<file path="src/rtl/mux_rr_arbiter_pkg.sv">
// rtl/mux_rr_arbiter_pkg.sv - shared state encodings, requester count and grant helper
package mux_rr_arbiter_pkg;

    localparam int NREQ = 4;

    typedef enum logic [1:0] {
        ST_IDLE   = 2'b00,
        ST_GRANT  = 2'b01,
        ST_LOCKED = 2'b10
    } arb_state_t;

    function automatic logic [NREQ-1:0] onehot4(input logic [1:0] idx);
        logic [NREQ-1:0] v;
        v = '0;
        v[idx] = 1'b1;
        return v;
    endfunction

endpackage

</file>
<file path="src/rtl/mux_rr_arbiter_mux_4_1.sv">
// rtl/mux_rr_arbiter_mux_4_1.sv - single-bit 4:1 multiplexer used per data bit
module mux_4_1 (
    input  logic [3:0] i_in,
    input  logic [1:0] i_sel,
    output logic       o_out
);

    assign o_out = i_in[i_sel];

endmodule

</file>
<file path="src/rtl/mux_rr_arbiter_rr_pick4.sv">
// rtl/mux_rr_arbiter_rr_pick4.sv - combinational round-robin pick of 4 requests starting after i_last
module rr_pick4 (
    input  logic [3:0] i_req,
    input  logic [1:0] i_last,
    output logic [1:0] o_idx,
    output logic       o_any
);

    logic [1:0] w_cand;

    // Walk from farthest to nearest so the nearest set request after i_last wins.
    always_comb begin
        o_idx  = i_last;
        w_cand = i_last;
        for (int k = 4; k >= 1; k--) begin
            w_cand = i_last + 2'(k);
            if (i_req[w_cand]) begin
                o_idx = w_cand;
            end
        end
    end

    assign o_any = |i_req;

endmodule

</file>
<file path="src/rtl/mux_rr_arbiter.sv">
// rtl/mux_rr_arbiter.sv - round-robin arbiter sharing one DW-bit valid/ready channel among 4 requesters
// Optional burst locking is built when ARB_LOCK_EN is defined.
module mux_rr_arbiter
    import mux_rr_arbiter_pkg::*;
#(
    parameter int DW        = 8,
    parameter int BURST_MAX = 4
) (
    input  logic            clk,
    input  logic            rst_n,
    input  logic [3:0]      req,
    input  logic [3:0]      lock,
    input  logic [4*DW-1:0] in_data,
    output logic [3:0]      gnt,
    output logic [1:0]      sel,
    output logic            out_valid,
    output logic [DW-1:0]   out_data,
    input  logic            out_ready
);

    arb_state_t  r_state;
    logic [3:0]  r_gnt;
    logic [1:0]  r_sel;
    logic [1:0]  r_last;

    logic [1:0]  w_pick_last;
    logic [1:0]  w_idx;
    logic        w_any;
    logic        w_active;
    logic        w_xfer;
    logic        w_wd;
    logic        w_keep;

    assign gnt = r_gnt;
    assign sel = r_sel;

    // While granted, the current owner is the scan origin so it gets lowest priority.
    assign w_pick_last = (r_state == ST_IDLE) ? r_last : r_sel;

    rr_pick4 u_pick (
        .i_req  (req),
        .i_last (w_pick_last),
        .o_idx  (w_idx),
        .o_any  (w_any)
    );

    assign w_active  = (r_state != ST_IDLE);
    assign out_valid = w_active & req[r_sel];
    assign w_xfer    = out_valid & out_ready;
    assign w_wd      = w_active & ~req[r_sel];

    generate
        for (genvar b = 0; b < DW; b++) begin : g_mux
            mux_4_1 u_mux (
                .i_in  ({in_data[3*DW+b], in_data[2*DW+b], in_data[DW+b], in_data[b]}),
                .i_sel (r_sel),
                .o_out (out_data[b])
            );
        end
    endgenerate

`ifdef ARB_LOCK_EN
    localparam int CW = $clog2(BURST_MAX + 1);
    logic [CW-1:0] r_cnt;

    // Keep the grant only if this beat does not bring the burst to BURST_MAX.
    assign w_keep = w_xfer & lock[r_sel] & (r_cnt != CW'(BURST_MAX - 1));

    always_ff @(posedge clk) begin
        if (!rst_n) begin
            r_cnt <= '0;
        end else if (w_active && (w_xfer || w_wd)) begin
            r_cnt <= w_keep ? r_cnt + 1'b1 : '0;
        end
    end
`else
    assign w_keep = 1'b0;
`endif

    always_ff @(posedge clk) begin
        if (!rst_n) begin
            r_state <= ST_IDLE;
            r_gnt   <= '0;
            r_sel   <= 2'd0;
            r_last  <= 2'd3;
        end else begin
            case (r_state)
                ST_IDLE: begin
                    if (w_any) begin
                        r_gnt   <= onehot4(w_idx);
                        r_sel   <= w_idx;
                        r_state <= ST_GRANT;
                    end
                end
                default: begin
                    if (w_xfer || w_wd) begin
                        r_last <= r_sel;
                        if (w_keep) begin
                            r_state <= ST_LOCKED;
                        end else if (w_any) begin
                            r_gnt   <= onehot4(w_idx);
                            r_sel   <= w_idx;
                            r_state <= ST_GRANT;
                        end else begin
                            r_gnt   <= '0;
                            r_state <= ST_IDLE;
                        end
                    end
                end
            endcase
        end
    end

endmodule

</file>
<file path="config.mk">
export PLATFORM = asap7
export DESIGN_NAME = mux_rr_arbiter
export DESIGN_NICKNAME = d
export VERILOG_FILES = /design/src/rtl/mux_rr_arbiter_pkg.sv /design/src/rtl/mux_rr_arbiter_mux_4_1.sv /design/src/rtl/mux_rr_arbiter_rr_pick4.sv /design/src/rtl/mux_rr_arbiter.sv
export SDC_FILE = /design/constraint.sdc
export NUM_CORES = 1
export LEC_CHECK = 0
export BUFFER_PORTS_ARGS = -buffer_cell BUFx3_ASAP7_75t_R
export CAP_MARGIN = 20
export CELL_PAD_IN_SITES_DETAIL_PLACEMENT = 0
export CELL_PAD_IN_SITES_GLOBAL_PLACEMENT = 1
export CORE_ASPECT_RATIO = 1.2
export CORE_UTILIZATION = 25
export CORNER = TC
export DETAILED_ROUTE_END_ITERATION = 6
export PLACE_DENSITY = 0.69
export SYNTH_ARGS = -nofsm -noshare
export SYNTH_HDL_FRONTEND = slang
export SYNTH_SLANG_ARGS = --single-unit
</file>
<file path="constraint.sdc">
# times in ps, capacitances in fF
create_clock -name clk -period 270 [get_ports clk]
set_clock_uncertainty 5 [all_clocks]
set_input_delay 54 -clock clk [delete_from_list [all_inputs] [get_ports clk]]
set_output_delay 54 -clock clk [all_outputs]
set_load 1 [all_outputs]
</file>
<file path="asap7_excerpts/config.mk">
# Excerpt of asap7/config.mk
# A value set with ?= is a default, which the design's own settings replace.
export DONT_USE_CELLS          = *x1p*_ASAP7* *xp*_ASAP7*
export DONT_USE_CELLS          += SDF* ICG*
export IO_PLACER_H             ?= M4
export IO_PLACER_V             ?= M5
export PLACE_DENSITY ?= 0.60
export MIN_ROUTING_LAYER       ?= M2
export MIN_CLK_ROUTING_LAYER   ?= M4
export MAX_ROUTING_LAYER       ?= M7
</file>
<file path="asap7_excerpts/tech.lef">
# Excerpt of asap7/lef/asap7_tech_1x_201209.lef
LAYER M1
  TYPE ROUTING ;
  DIRECTION VERTICAL ;
  PITCH 0.036 ;
  WIDTH 0.018 ;
END M1
LAYER M2
  TYPE ROUTING ;
  DIRECTION HORIZONTAL ;
  WIDTH 0.018 ;
  PITCH 0.045 0.036 ;
END M2
LAYER M3
  TYPE ROUTING ;
  DIRECTION VERTICAL ;
  PITCH 0.036 ;
  WIDTH 0.018 ;
END M3
LAYER M4
  TYPE ROUTING ;
  DIRECTION HORIZONTAL ;
  PITCH 0.048 ;
  WIDTH 0.024 ;
END M4
LAYER M5
  TYPE ROUTING ;
  DIRECTION VERTICAL ;
  PITCH 0.048 ;
  WIDTH 0.024 ;
END M5
LAYER M6
  TYPE ROUTING ;
  DIRECTION HORIZONTAL ;
  PITCH 0.064 ;
  WIDTH 0.032 ;
END M6
LAYER M7
  TYPE ROUTING ;
  DIRECTION VERTICAL ;
  PITCH 0.064 ;
  WIDTH 0.032 ;
  TYPE ROUTING ;
  DIRECTION VERTICAL ;
END M7
# Excerpt of asap7/lef/asap7sc7p5t_28_R_1x_220121a.lef
SITE asap7sc7p5t
  CLASS CORE ;
  SIZE 0.054 BY 0.270 ;
END asap7sc7p5t
</file>
<file path="asap7_excerpts/setRC.tcl">
# Excerpt of asap7/setRC.tcl
# kohm/um and fF/um, for estimates until the routed wires are extracted.
set_layer_rc -layer M2 -resistance 4.62311E-02 -capacitance 1.84542E-01
set_layer_rc -layer M3 -resistance 3.63251E-02 -capacitance 1.53955E-01
set_layer_rc -layer M4 -resistance 2.03083E-02 -capacitance 1.89434E-01
set_layer_rc -layer M5 -resistance 1.93005E-02 -capacitance 1.71593E-01
set_layer_rc -layer M6 -resistance 1.18619E-02 -capacitance 1.76146E-01
set_layer_rc -layer M7 -resistance 1.25311E-02 -capacitance 1.47030E-01
set_wire_rc -signal -resistance 3.23151E-02 -capacitance 1.73323E-01
set_wire_rc -clock -resistance 5.13971E-02 -capacitance 1.44549E-01
</file>
<file path="asap7_excerpts/cells.lib">
/* Parts of the Liberty data used for synthesis and timing (excerpt, values as in the source).
   Cells: for some kinds of gate, the type with the most instances after synthesis of the first run.
   It also covers part of the worst setup path after synthesis of the first run. Some of that path's
   arcs have their delay table, with only the index points near the path's slews and loads. All
   files have the units and conditions of the first. Other cells, attributes and tables are omitted.
   */
/* asap7/lib/NLDM/asap7sc7p5t_AO_RVT_TT_nldm_211120.lib.gz */
library (asap7sc7p5t_AO_RVT_TT_nldm_211120) {
  delay_model : table_lookup;
  capacitive_load_unit (1,ff);
  leakage_power_unit : "1pW";
  time_unit : "1ps";
  voltage_unit : "1V";
  nom_temperature : 25;
  nom_voltage : 0.7;
  operating_conditions (PVT_0P7V_25C) {
    process : 1;
    temperature : 25;
    voltage : 0.7;
  }
  lu_table_template (delay_template_7x7_x1) {
    variable_1 : input_net_transition;
    variable_2 : total_output_net_capacitance;
  }
  cell (AO21x1_ASAP7_75t_R) {
    area : 0.08748;
    leakage_power () {
      value : 121.333;
    }
    pin (Y) {
      direction : output;
      function : "(A1 * A2) + (B)";
      timing () {
        related_pin : "A1";
        timing_sense : positive_unate;
        timing_type : combinational;
        cell_fall (delay_template_7x7_x1) {
          index_1 ("10, 20, 40");
          index_2 ("0.72, 1.44, 2.88");
          values ( \
            "21.1685, 24.2102, 29.479", \
            "24.4273, 27.4572, 32.7291", \
            "29.9196, 33.0527, 38.3962" \
          );
        }
      }
    }
    pin (A1) {
      direction : input;
      capacitance : 0.556025;
      rise_capacitance : 0.556025;
      fall_capacitance : 0.547479;
    }
    pin (A2) {
      direction : input;
      capacitance : 0.57002;
      rise_capacitance : 0.57002;
      fall_capacitance : 0.56961;
    }
    pin (B) {
      direction : input;
      capacitance : 0.570737;
      rise_capacitance : 0.56451;
      fall_capacitance : 0.570737;
    }
  }
}
/* asap7/lib/NLDM/asap7sc7p5t_INVBUF_RVT_TT_nldm_220122.lib.gz */
library (asap7sc7p5t_INVBUF_RVT_TT_nldm_211120) {
  lu_table_template (delay_template_7x7_x1) {
    variable_1 : input_net_transition;
    variable_2 : total_output_net_capacitance;
  }
  cell (BUFx2_ASAP7_75t_R) {
    area : 0.0729;
    leakage_power () {
      value : 136.426;
    }
    pin (Y) {
      direction : output;
      function : "A";
      timing () {
        related_pin : "A";
        timing_sense : positive_unate;
        timing_type : combinational;
        cell_rise (delay_template_7x7_x1) {
          index_1 ("20, 40, 80");
          index_2 ("2.88, 5.76, 11.52, 23.04");
          values ( \
            "25.515, 31.5351, 43.0399, 65.9169", \
            "31.04, 37.1229, 48.6769, 71.4952", \
            "38.488, 44.615, 56.2311, 79.1033" \
          );
        }
      }
    }
    pin (A) {
      direction : input;
      capacitance : 0.534279;
      rise_capacitance : 0.534279;
      fall_capacitance : 0.53423;
    }
  }
}
/* asap7/lib/NLDM/asap7sc7p5t_OA_RVT_TT_nldm_211120.lib.gz */
library (asap7sc7p5t_OA_RVT_TT_nldm_211120) {
  lu_table_template (delay_template_7x7_x1) {
    variable_1 : input_net_transition;
    variable_2 : total_output_net_capacitance;
  }
  cell (OA21x2_ASAP7_75t_R) {
    area : 0.10206;
    pin (Y) {
      direction : output;
      function : "(A1 * B) + (A2 * B)";
      timing () {
        related_pin : "A2";
        timing_sense : positive_unate;
        timing_type : combinational;
        cell_fall (delay_template_7x7_x1) {
          index_1 ("5, 10, 20");
          index_2 ("1.44, 2.88");
          values ( \
            "23.7496, 27.2029", \
            "25.1128, 28.5773", \
            "28.2634, 31.7266" \
          );
        }
      }
    }
    pin (A1) {
      direction : input;
      capacitance : 0.554684;
      rise_capacitance : 0.547145;
      fall_capacitance : 0.554684;
    }
    pin (A2) {
      direction : input;
      capacitance : 0.584891;
      rise_capacitance : 0.583924;
      fall_capacitance : 0.584891;
    }
    pin (B) {
      direction : input;
      capacitance : 0.572654;
      rise_capacitance : 0.572654;
      fall_capacitance : 0.565111;
    }
  }
}
/* asap7/lib/NLDM/asap7sc7p5t_SEQ_RVT_TT_nldm_220123.lib */
library (asap7sc7p5t_SEQ_RVT_TT_nldm_220123) {
  lu_table_template (delay_template_7x7) {
    variable_1 : input_net_transition;
    variable_2 : total_output_net_capacitance;
  }
  cell (DFFHQNx1_ASAP7_75t_R) {
    area : 0.2916;
    pin (QN) {
      direction : output;
      function : "IQN";
      timing () {
        related_pin : "CLK";
        timing_sense : non_unate;
        timing_type : rising_edge;
        cell_rise (delay_template_7x7) {
          index_1 ("5, 10");
          index_2 ("2.88, 5.76, 11.52");
          values ( \
            "59.6949, 73.0025, 96.6372", \
            "61.4278, 74.7336, 98.3684" \
          );
        }
      }
    }
    pin (CLK) {
      direction : input;
      capacitance : 0.474736;
      rise_capacitance : 0.474467;
      fall_capacitance : 0.474736;
    }
    pin (D) {
      direction : input;
      capacitance : 0.558822;
      rise_capacitance : 0.558822;
      fall_capacitance : 0.555706;
    }
    ff (IQN,IQNN) {
      clocked_on : "CLK";
      next_state : "!D";
    }
  }
}
/* asap7/lib/NLDM/asap7sc7p5t_SIMPLE_RVT_TT_nldm_211120.lib.gz */
library (asap7sc7p5t_SIMPLE_RVT_TT_nldm_211120) {
  cell (AND2x2_ASAP7_75t_R) {
    area : 0.08748;
    leakage_power () {
      value : 149.786;
    }
    pin (Y) {
      direction : output;
      function : "(A * B)";
    }
    pin (A) {
      direction : input;
      capacitance : 0.483326;
      rise_capacitance : 0.483326;
      fall_capacitance : 0.470103;
    }
    pin (B) {
      direction : input;
      capacitance : 0.526322;
      rise_capacitance : 0.526025;
      fall_capacitance : 0.526322;
    }
  }
}
</file>
=== The excerpt's cells in the synthesized netlist of the first run ===
{| class="wikitable"
|+ Cells by type
! cell type !! number !! area (um^2)
|-
| AO21x1 || 21 || 1.837
|-
| AND2x2 || 19 || 1.662
|-
| BUFx2 || 14 || 1.021
|-
| OA21x2 || 10 || 1.021
|-
| DFFHQNx1 || 9 || 2.624
|-
| types not in the excerpt (23) || 66 || 7.217
|-
| all cells || 139 || 15.382
|}

=== Worst setup path after synthesis of the first run, arc by arc ===
No wires, ideal clock.

* Path kind: flip-flop to output port
* Clock arrival at the launching flip-flop: 0.0 ps

{| class="wikitable"
|+ Arcs
! cell type !! pins !! edge in and out !! slew at the input (ps) !! fanout !! load (fF) !! cell delay (ps)
|-
| DFFHQNx1 || CLK to QN || rise to rise || 0.0 || 6 || 4.05 || 63.4
|-
| BUFx2 || A to Y || rise to rise || 46.8 || 10 || 5.86 || 38.6
|-
| INVx1 || A to Y || rise to fall || 30.0 || 10 || 5.48 || 30.4
|-
| BUFx2 || A to Y || fall to fall || 41.1 || 10 || 5.93 || 39.3
|-
| AO21x1 || A1 to Y || fall to fall || 24.8 || 1 || 0.58 || 25.2
|-
| OA21x2 || A2 to Y || fall to fall || 9.3 || 1 || 0.53 || 22.7
|-
| BUFx2 || A to Y || fall to fall || 8.5 || 1 || 1.00 || 18.7
|}

* Arrival time: 238.3 ps
* Required time: 211.0 ps
* Setup slack: -27.3 ps

==> flow_summary.json, run 1 <==
{
  "end_kind": "primary output",
  "clk_pin_slew_ps": 17,
  "min_from": "rst_n",
  "hold_viol": 0,
  "crit_fanout": 10,
  "coreArea_um2": 59.7,
  "cts_tree": "built",
  "clock.fmax_mhz": 3440,
  "violations": "negative setup slack",
  "p_clk_share_pct": 13.5,
  "slew_violations": 0,
  "dp_hpwl_um": 307,
  "ys_types": 28,
  "port_buffers": 53,
  "status": "finished with violations",
  "ys_async_sr_fraction_pct": 0,
  "max_stage_delay_ps": 58,
  "std_cell_rows": 31,
  "worst-path-stages": 6,
  "drt_iter0_drc": 19,
  "fin_crit_sh_pct": 108,
  "power_switching_uw": 70.5,
  "cp_data_required_time_ps": 211,
  "setup_viol": 9,
  "avgSynthCellArea_um2": 0.111,
  "dr_total_vias": 1380,
  "vdd_drop_max_mv": 1.73,
  "track_usage_pct": 4.77,
  "worstPathCellList": "BUFx3 > AND2x2 > AO21x1 > OR2x2 > OA21x2 > BUFx3",
  "crit_buf_inv": 2,
  "clk_latency_ps": 39,
  "leakagePower_uw": 0.0196,
  "drv_cap": 0,
  "r2r_cells": 6,
  "cts_buffers": 3,
  "drive_gt1_share_pct": 66.3,
  "route.detailed.drc": 0,
  "min_delay_path_depth": 2,
  "drt_first_pass_iters": 2,
  "cts_root_buf": "BUFx2",
  "crit_arrival_ps": 232,
  "pin_count": 58,
  "total_power_uw": 214,
  "clock_sinks": 9,
  "routedWlPerCell_um": 1.45,
  "diodes": 0,
  "pwr-share-seq_pct": 23.8,
  "power_density_nw_per_um2": 9590,
  "crit_path_top_delay_cell": "DFFHQNx1",
  "die_x_um": 9.16,
  "slew_headroom_pct": 81.1,
  "dp_cells": 250,
  "syn-cell-area_um2": 15.4,
  "cp_top_family": "flip-flops",
  "ys_ff_latch": 9,
  "viasPerCell": 5.41,
  "stdcell_count": 255,
  "hold_path.class": "input port to register",
  "crit_top_cell": "BUFx3",
  "cts_buffer_depth": 2,
  "die_h_um": 10.6,
  "ant_nets": 0,
  "dp_slack_ps": 5.36,
  "max_slew.worst_pin.slew_ps": 60.4,
  "fin_nets": 237,
  "critPathLaunch": "sel[1]",
  "yosys_warnings": 1,
  "dieArea_um2": 97.0,
  "hold_buffers": 0,
  "r2r-start": "sel[1]",
  "h-tree-depth": 1,
  "start_util_pct": 25.8,
  "gp_congestion": 0.501,
  "grt_pass1_wl_um": 604,
  "critPathKind": "register to primary output",
  "syn_inst": 139,
  "wirelength_um": 370,
  "grt_overflow": 0,
  "place_area_um2": 21.8,
  "pwr-share-comb_pct": 62.7,
  "start_kind": "register",
  "swShare_pct": 32.9,
  "grt_pass1_vias": 1361,
  "rsz0062_at_grt": "yes",
  "period_minus_slack_ps": 291,
  "synth_flop_cell": "DFFHQNx1",
  "p_int_uw": 144,
  "ys_seq_area_share_pct": 17.1,
  "synth_nets": 182,
  "worst_slack_ps": -20.5,
  "finish.instance_area_um2": 22.3,
  "syn2layout_area_growth_pct": 45.1,
  "grt_max_degree": 20
}
## repair_timing
item,CTS,global route
setup buffers,1,0
pin swaps,0,0
gates cloned,0,0
gates resized for setup,4,2
endpoints found under the setup margin,9,11
## per-stage QoR
step                TNS, ps  util [%]  hold WS (ps)
finish                 -171      37.4          25.5
global route           -236      37.4          25.2
floorplan           -0.0307         -          43.3
CTS                    -166      37.4          26.8
detailed placement        0      36.6          62.2
global placement          0      36.6          62.0
## worst reg2reg max path, stage delays in order, from the launching register on
cell and delay (ps):
DFFHQNx1 58, BUFx6f 30, BUFx3 25, AO21x2 29, AO32x1 40, OR3x1 41, AO32x1 35
## placed cells by master (no fill, tap or decap), types with 2 or more instances in the layout
master | Yosys | routed
OA211x2 | 7 | 7
AO211x2 | 3 | 3
AOI211x1 | 2 | 2
BUFx3 | 2 | 65
OA21x2 | 10 | 10
OAI21x1 | 2 | 2
NAND2x1 | 4 | 4
AND2x4 | 1 | 3
NOR3x1 | 3 | 3
BUFx2 | 14 | 4
INVx1 | 11 | 10
OR3x1 | 5 | 5
OR2x2 | 10 | 10
AOI21x1 | 2 | 2
AO21x1 | 21 | 20
AO32x1 | 3 | 3
AND2x2 | 19 | 17
DFFHQNx1 | 9 | 9
BUFx6f | 1 | 2
AO31x2 | 2 | 2
## per-layer routing
metal	track usage, %	wire [um]	vias up
M4	1.77	33	24
M3	9.08	160	77
M2	10.3	156	691
M7	0	0	-
M6	0	0	0
M5	2.08	20	0
M1	-	-	588
## sequential cells by signal, indices dropped and copies added (netlist names)
register / cells
gnt: 4
r_last: 2
sel: 2
r_state: 1
## cell families after synthesis
family                 share of synthesized area (%)
AOI/OAI and AO/OA                               42.4
DFF                                             17.1
and+or+nand+nor                                 28.3
buffers and inverters                           12.2
## cells in the mapped netlist, types with 3 or more instances
library cell,instances,area (um2)
AO21x1,21,1.84
OA21x2,10,1.02
AO211x2,3,0.700
OA211x2,7,0.816
BUFx2,14,1.02
AND2x2,19,1.66
NAND2x1,4,0.350
INVx1,11,0.481
AO32x1,3,0.350
OR3x1,5,0.437
OR2x2,10,0.875
DFFHQNx1,9,2.62
NOR3x1,3,0.481
## layout make-up
type,count,area (um2)
fillers,328,37.3
multi-input cells,101,11.0
repair buffers,67,5.98
flip-flops and latches,9,2.62
well taps,62,1.81
inverters,12,0.612
clock buffers,4,0.292
## power groups by stage
stage	Sequential, uW	Combinational (uW)	Clock, uW
floorplan	51.7	102	0
global placement	52.2	132	0
detailed placement	52.4	133	0
CTS	51.0	135	28.7
global route	51.2	141	30.2
finish	50.9	134	28.8
## final timing paths
kind	slack [ps]	to
setup reg to reg	4	gnt[3]
setup / recovery	-21	out_data[2]
hold reg to reg	62	gnt[1]
hold / removal	25	r_last[0]
Power figures use the tool's default switching activity.
==> inputs of run 2 (changes only) <==
--- a/config.mk
+++ b/config.mk
@@ -9,9 +9,10 @@
 export CAP_MARGIN = 20
 export CELL_PAD_IN_SITES_DETAIL_PLACEMENT = 0
 export CELL_PAD_IN_SITES_GLOBAL_PLACEMENT = 1
-export CORE_ASPECT_RATIO = 1.2
+export CORE_ASPECT_RATIO = 0.7
 export CORE_UTILIZATION = 25
 export CORNER = TC
+export CTS_CLUSTER_SIZE = 24
 export DETAILED_ROUTE_END_ITERATION = 6
 export PLACE_DENSITY = 0.69
 export SYNTH_ARGS = -nofsm -noshare
==> run 2 against run 1 <==
The run still ends with negative setup slack unresolved. Final cell count down 3.5%. First-iteration DRC count increased by 47%. Clock-buffer cell count unchanged. Wire length grew 4.1%. Sequential share of layout area decreased by 0.21 points. Die area increased by 0.39%. Worst setup slack worse by 3.5 ps. Fmax is 1.2% lower. Critical path depth unchanged. Power up 5.2%. Flip-flop and latch count did not move. Register-to-register slack got worse by 12 ps.
==> flow_summary.json, run 2 (synthesis gave the netlist of run 1 again) <==
{
  "status": "finished with violations",
  "violations": "negative setup slack",
  "worst_slack_ps": -24.1,
  "fin_nets": 242,
  "use_m2_pct": 11.3,
  "worstPathCellList": "BUFx6f > AND2x2 > AO21x1 > OR2x2 > OA21x2 > BUFx3",
  "clock.fmax_mhz": 3400,
  "p_int_uw": 151,
  "coreArea_um2": 60.5,
  "setup_viol": 11,
  "dieArea_um2": 97.4,
  "stdcell_count": 246,
  "hold_path.class": "input port to register",
  "gp_congestion": 0.509,
  "drt-m2-wl_um": 155,
  "crit_arrival_ps": 235,
  "crit_fanout": 9,
  "end_kind": "primary output",
  "critPathKind": "register to primary output",
  "syn2layout_area_growth_pct": 47.8,
  "clk_latency_ps": 39,
  "rsz0062_at_grt": "yes",
  "period_minus_slack_ps": 294,
  "grt_max_degree": 20,
  "place_area_um2": 21.4,
  "final_core_util_pct": 37.5,
  "final_cell_mix": "BUFx3 (65), AO21x1 (19), AND2x2 (17)",
  "total_power_uw": 225,
  "dp_cells": 236,
  "dr_total_vias": 1423,
  "finish.instance_area_um2": 22.7,
  "die_x_um": 11.4,
  "largest_reg_flops": 4,
  "drt_first_pass_iters": 3,
  "start_kind": "register",
  "final_common_cell": "BUFx3",
  "hold_viol": 0,
  "crit_buf_inv": 2,
  "fin_crit_sh_pct": 109,
  "use_m3_pct": 7.35,
  "viasPerCell": 5.78,
  "power_density_nw_per_um2": 9910,
  "route.detailed.drc": 0,
  "cts_buffers": 3,
  "diodes": 0,
  "drt_iter0_drc": 28,
  "slew_violations": 0,
  "cp_data_required_time_ps": 211,
  "start_util_pct": 25.4,
  "dr_wl_m3_um": 152,
  "drv_cap": 0,
  "max_stage_delay_ps": 64,
  "crit_path_top_delay_cell": "DFFHQNx1",
  "drive_gt1_share_pct": 68.7,
  "port_buffers": 53,
  "hold_buffers": 0,
  "p_clk_share_pct": 13.0,
  "slew_headroom_pct": 82.4,
  "power_switching_uw": 74.2,
  "cts_tree": "built",
  "r2r-start": "sel[1]",
  "gr-usage-m4_pct": 1.57,
  "wirelength_um": 385,
  "leakagePower_uw": 0.0208,
  "grt_overflow": 0,
  "clock_sinks": 9,
  "max_slew.worst_pin.slew_ps": 56.2,
  "min_from": "rst_n",
  "track_usage_pct": 4.85,
  "cts_buffer_depth": 2,
  "route.m4.wl_um": 28,
  "busiest_layer": "M2",
  "routedWlPerCell_um": 1.57,
  "dp_hpwl_um": 314,
  "pwr-share-comb_pct": 64.2,
  "vdd_drop_max_mv": 2.16,
  "swShare_pct": 33.0,
  "grt_pass1_wl_um": 604,
  "die_h_um": 8.56,
  "pin_count": 58,
  "clk_pin_slew_ps": 20,
  "h-tree-depth": 1,
  "dp_slack_ps": 0.923,
  "std_cell_rows": 24,
  "critPathLaunch": "sel[1]",
  "ant_nets": 0,
  "grt_pass1_vias": 1385,
  "pwr-share-seq_pct": 22.7,
  "cts_root_buf": "BUFx2",
  "cp_top_family": "flip-flops"
}
## run 2: cell count changes in the layout (fill, tap and decap cells not counted), sizes merged
cell / change
BUF: +5
## run 2: power groups by stage
stage               logic [uW]  registers, uW  clock network, uW
global placement           133           52.4                  0
finish                     145           51.2               29.4
detailed placement         133           52.4                  0
global route               151           51.6               30.7
CTS                        140           51.2               29.6
floorplan                  102           51.7                  0
## run 2: layout make-up
cell class              instances  area [um2]
repair buffers                 72        6.63
multi-input cells             101        11.2
flip-flops and latches          9        2.62
inverters                      12       0.612
fillers                       327        37.8
well taps                      48        1.40
clock buffers                   4       0.292
## run 2: routing by layer
metal	share of wire, %	vias up
M7	0	-
M6	0	0
M5	12	0
M4	7.3	43
M3	39	86
M2	40	697
M1	-	597
## run 2: timing repair
item	4_1_cts	5_1_grt
resized for setup	7	9
setup buffers	3	2
gates cloned	1	0
endpoints found under the setup margin	9	15
pin swaps	2	6
## run 2: worst paths after layout
path | cells after the start | slack (ps) | to
hold / removal | 2 | 25 | r_last[0]
setup reg to reg | 8 | -8 | gnt[3]
setup / recovery | 6 | -24 | out_data[5]
hold reg to reg | 2 | 62 | gnt[2]
## run 2: metrics by stage
step	TNS [ps]	hold WS, ps
2_1_floorplan	-0.0307	43.3
3_5_place_dp	0	62.9
5_1_grt	-300	25.4
6_report	-226	25.4
3_3_place_gp	0	62.4
4_1_cts	-235	25.6
==> inputs of run 3 (changes only) <==
--- a/config.mk
+++ b/config.mk
@@ -15,6 +15,7 @@
 export CTS_CLUSTER_SIZE = 24
 export DETAILED_ROUTE_END_ITERATION = 6
 export PLACE_DENSITY = 0.69
+export RECOVER_POWER = 25
 export SYNTH_ARGS = -nofsm -noshare
 export SYNTH_HDL_FRONTEND = slang
 export SYNTH_SLANG_ARGS = --single-unit
==> run 3 against run 2 <==
The run still ends with negative setup slack unresolved. First-iteration DRC count shrank 18%. Critical endpoint unchanged. Clock-buffer cell count is the same. Fmax is essentially flat. Combinational power is essentially flat. Worst setup slack is essentially flat. Non-clock buffer count is the same. Wire length is the same. Via count shrank 0.42%. Sequential share of layout area is essentially flat. Critical path type unchanged.
==> flow_summary.json, run 3 (synthesis gave the netlist of run 1 again) <==
{
  "status": "finished with violations",
  "violations": "negative setup slack",
  "pin_count": 58,
  "start_util_pct": 25.4,
  "cts_buffers": 3,
  "crit_path_top_delay_cell": "DFFHQNx1",
  "die_h_um": 8.56,
  "route.detailed.drc": 0,
  "die_x_um": 11.4,
  "min_from": "rst_n",
  "wirelength_um": 385,
  "syn2layout_area_growth_pct": 47.4,
  "holdWs_ps": 24.9,
  "grt_overflow": 0,
  "clock_sinks": 9,
  "end_kind": "primary output",
  "fin_nets": 242,
  "r2r_cells": 8,
  "vdd_drop_max_mv": 2.16,
  "critPathKind": "register to primary output",
  "worstPathCellList": "BUFx6f > AND2x2 > AO21x1 > OR2x2 > OA21x2 > BUFx3",
  "r2r-end": "gnt[3]",
  "r2r-start": "sel[1]",
  "clk_pin_slew_ps": 20,
  "grt_max_degree": 20,
  "diodes": 0,
  "rsz0062_at_grt": "yes",
  "dieArea_um2": 97.4,
  "slew_violations": 0,
  "cp_data_required_time_ps": 211,
  "drt_first_pass_iters": 3,
  "min_delay_path_depth": 2,
  "routedWlPerCell_um": 1.57,
  "drv_cap": 0,
  "place_area_um2": 21.4,
  "slew_headroom_pct": 82.4,
  "port_buffers": 53,
  "fin_crit_sh_pct": 109,
  "gp_congestion": 0.509,
  "final_cell_mix": "BUFx3 (65), AO21x1 (19), AND2x2 (18)",
  "largest_reg_flops": 4,
  "cts_root_buf": "BUFx2",
  "ant_nets": 0,
  "max_slew.worst_pin.slew_ps": 56.2,
  "grt_pass1_wl_um": 604,
  "crit_fanout": 9,
  "leakagePower_uw": 0.0207,
  "grt_pass1_vias": 1385,
  "hold_path.class": "input port to register",
  "dr_total_vias": 1417,
  "hold_viol": 0,
  "hold_path_end": "r_last[0]",
  "cts_buffer_depth": 2,
  "worst_slack_ps": -24.0,
  "power_density_nw_per_um2": 9920,
  "finalSetupTns_ps": -226,
  "cts_tree": "built",
  "clock.fmax_mhz": 3400,
  "h-tree-depth": 1,
  "setup_viol": 11,
  "crit_arrival_ps": 235,
  "cp_top_family": "flip-flops",
  "clk_latency_ps": 39,
  "drt_iter0_drc": 23,
  "start_kind": "register",
  "coreArea_um2": 60.5,
  "std_cell_rows": 24,
  "drive_gt1_share_pct": 68.7,
  "crit_buf_inv": 2,
  "viasPerCell": 5.76,
  "max_stage_delay_ps": 64,
  "track_usage_pct": 4.85,
  "final_common_cell": "BUFx3",
  "period_minus_slack_ps": 294,
  "finish.instance_area_um2": 22.7,
  "dp_hpwl_um": 314,
  "dp_slack_ps": 0.923,
  "r2r_slack_ps": -8
}
run 3: cell types whose count changed in the layout (fill, tap and decap cells not counted):
cell,change
AND2x4,-1
AND2x2,+1
run 3: how the worst max path moves through the flow:
| stage | start | endpoint | slack (ps) | depth (start not counted) |
|---|---|---|---|---|
| 6_report | sel[1] | out_data[5] | -24 | 6 |
| 5_1_grt | sel[1] | out_data[6] | -31 | 6 |
| 4_1_cts | sel[1] | out_data[5] | -25 | 6 |
| 3_5_place_dp | r_state[0] | gnt[0] | 0.9 | 5 |
| 3_3_place_gp | r_state[0] | gnt[1] | 0.9 | 5 |
| 2_1_floorplan | sel[1] | out_data[0] | -0.03 | 7 |
run 3: through the flow:
step / util [%] / std cells / total power [uW]
2_1_floorplan: - / 139 / 153
3_3_place_gp: 35.4 / 236 / 185
3_5_place_dp: 35.4 / 236 / 185
4_1_cts: 36.8 / 244 / 221
5_1_grt: 37.5 / 246 / 233
6_report: 37.5 / 246 / 225
run 3: cell type report:
| cell class | instances | area, um2 |
|---|---|---|
| Tap cell | 48 | 1.40 |
| Clock buffer | 4 | 0.292 |
| Sequential cell | 9 | 2.62 |
| Inverter | 12 | 0.612 |
| Timing Repair Buffer | 72 | 6.63 |
| Fill cell | 328 | 37.9 |
| Multi-Input combinational cell | 101 | 11.1 |
run 3: routing by layer:
metal  routed length (um)  track usage (%)  vias up
M1                      -                -      597
M2                    157             11.3      692
M3                    150             7.35       85
M4                     28             1.57       43
M5                     48             3.99        0
M6                      0                0        0
M7                      0                0        -
run 3: power by group:
group,switching (uW),internal (uW),total (uW),leakage [uW]
combinational,55.4,88.9,144,0.0184
sequential,4.30,46.9,51.2,0.00202
clock,14.3,15.0,29.3,0.000273
total,74.0,151,225,0.0207
run 3: what timing repair did:
item                       CTS  global route
pin swaps                    2             6
hold endpoints to repair     0             0
gates resized for setup      7             9
setup endpoints to repair    9            15
gates cloned                 1             0
hold buffers                 0             0
setup buffers                3             2
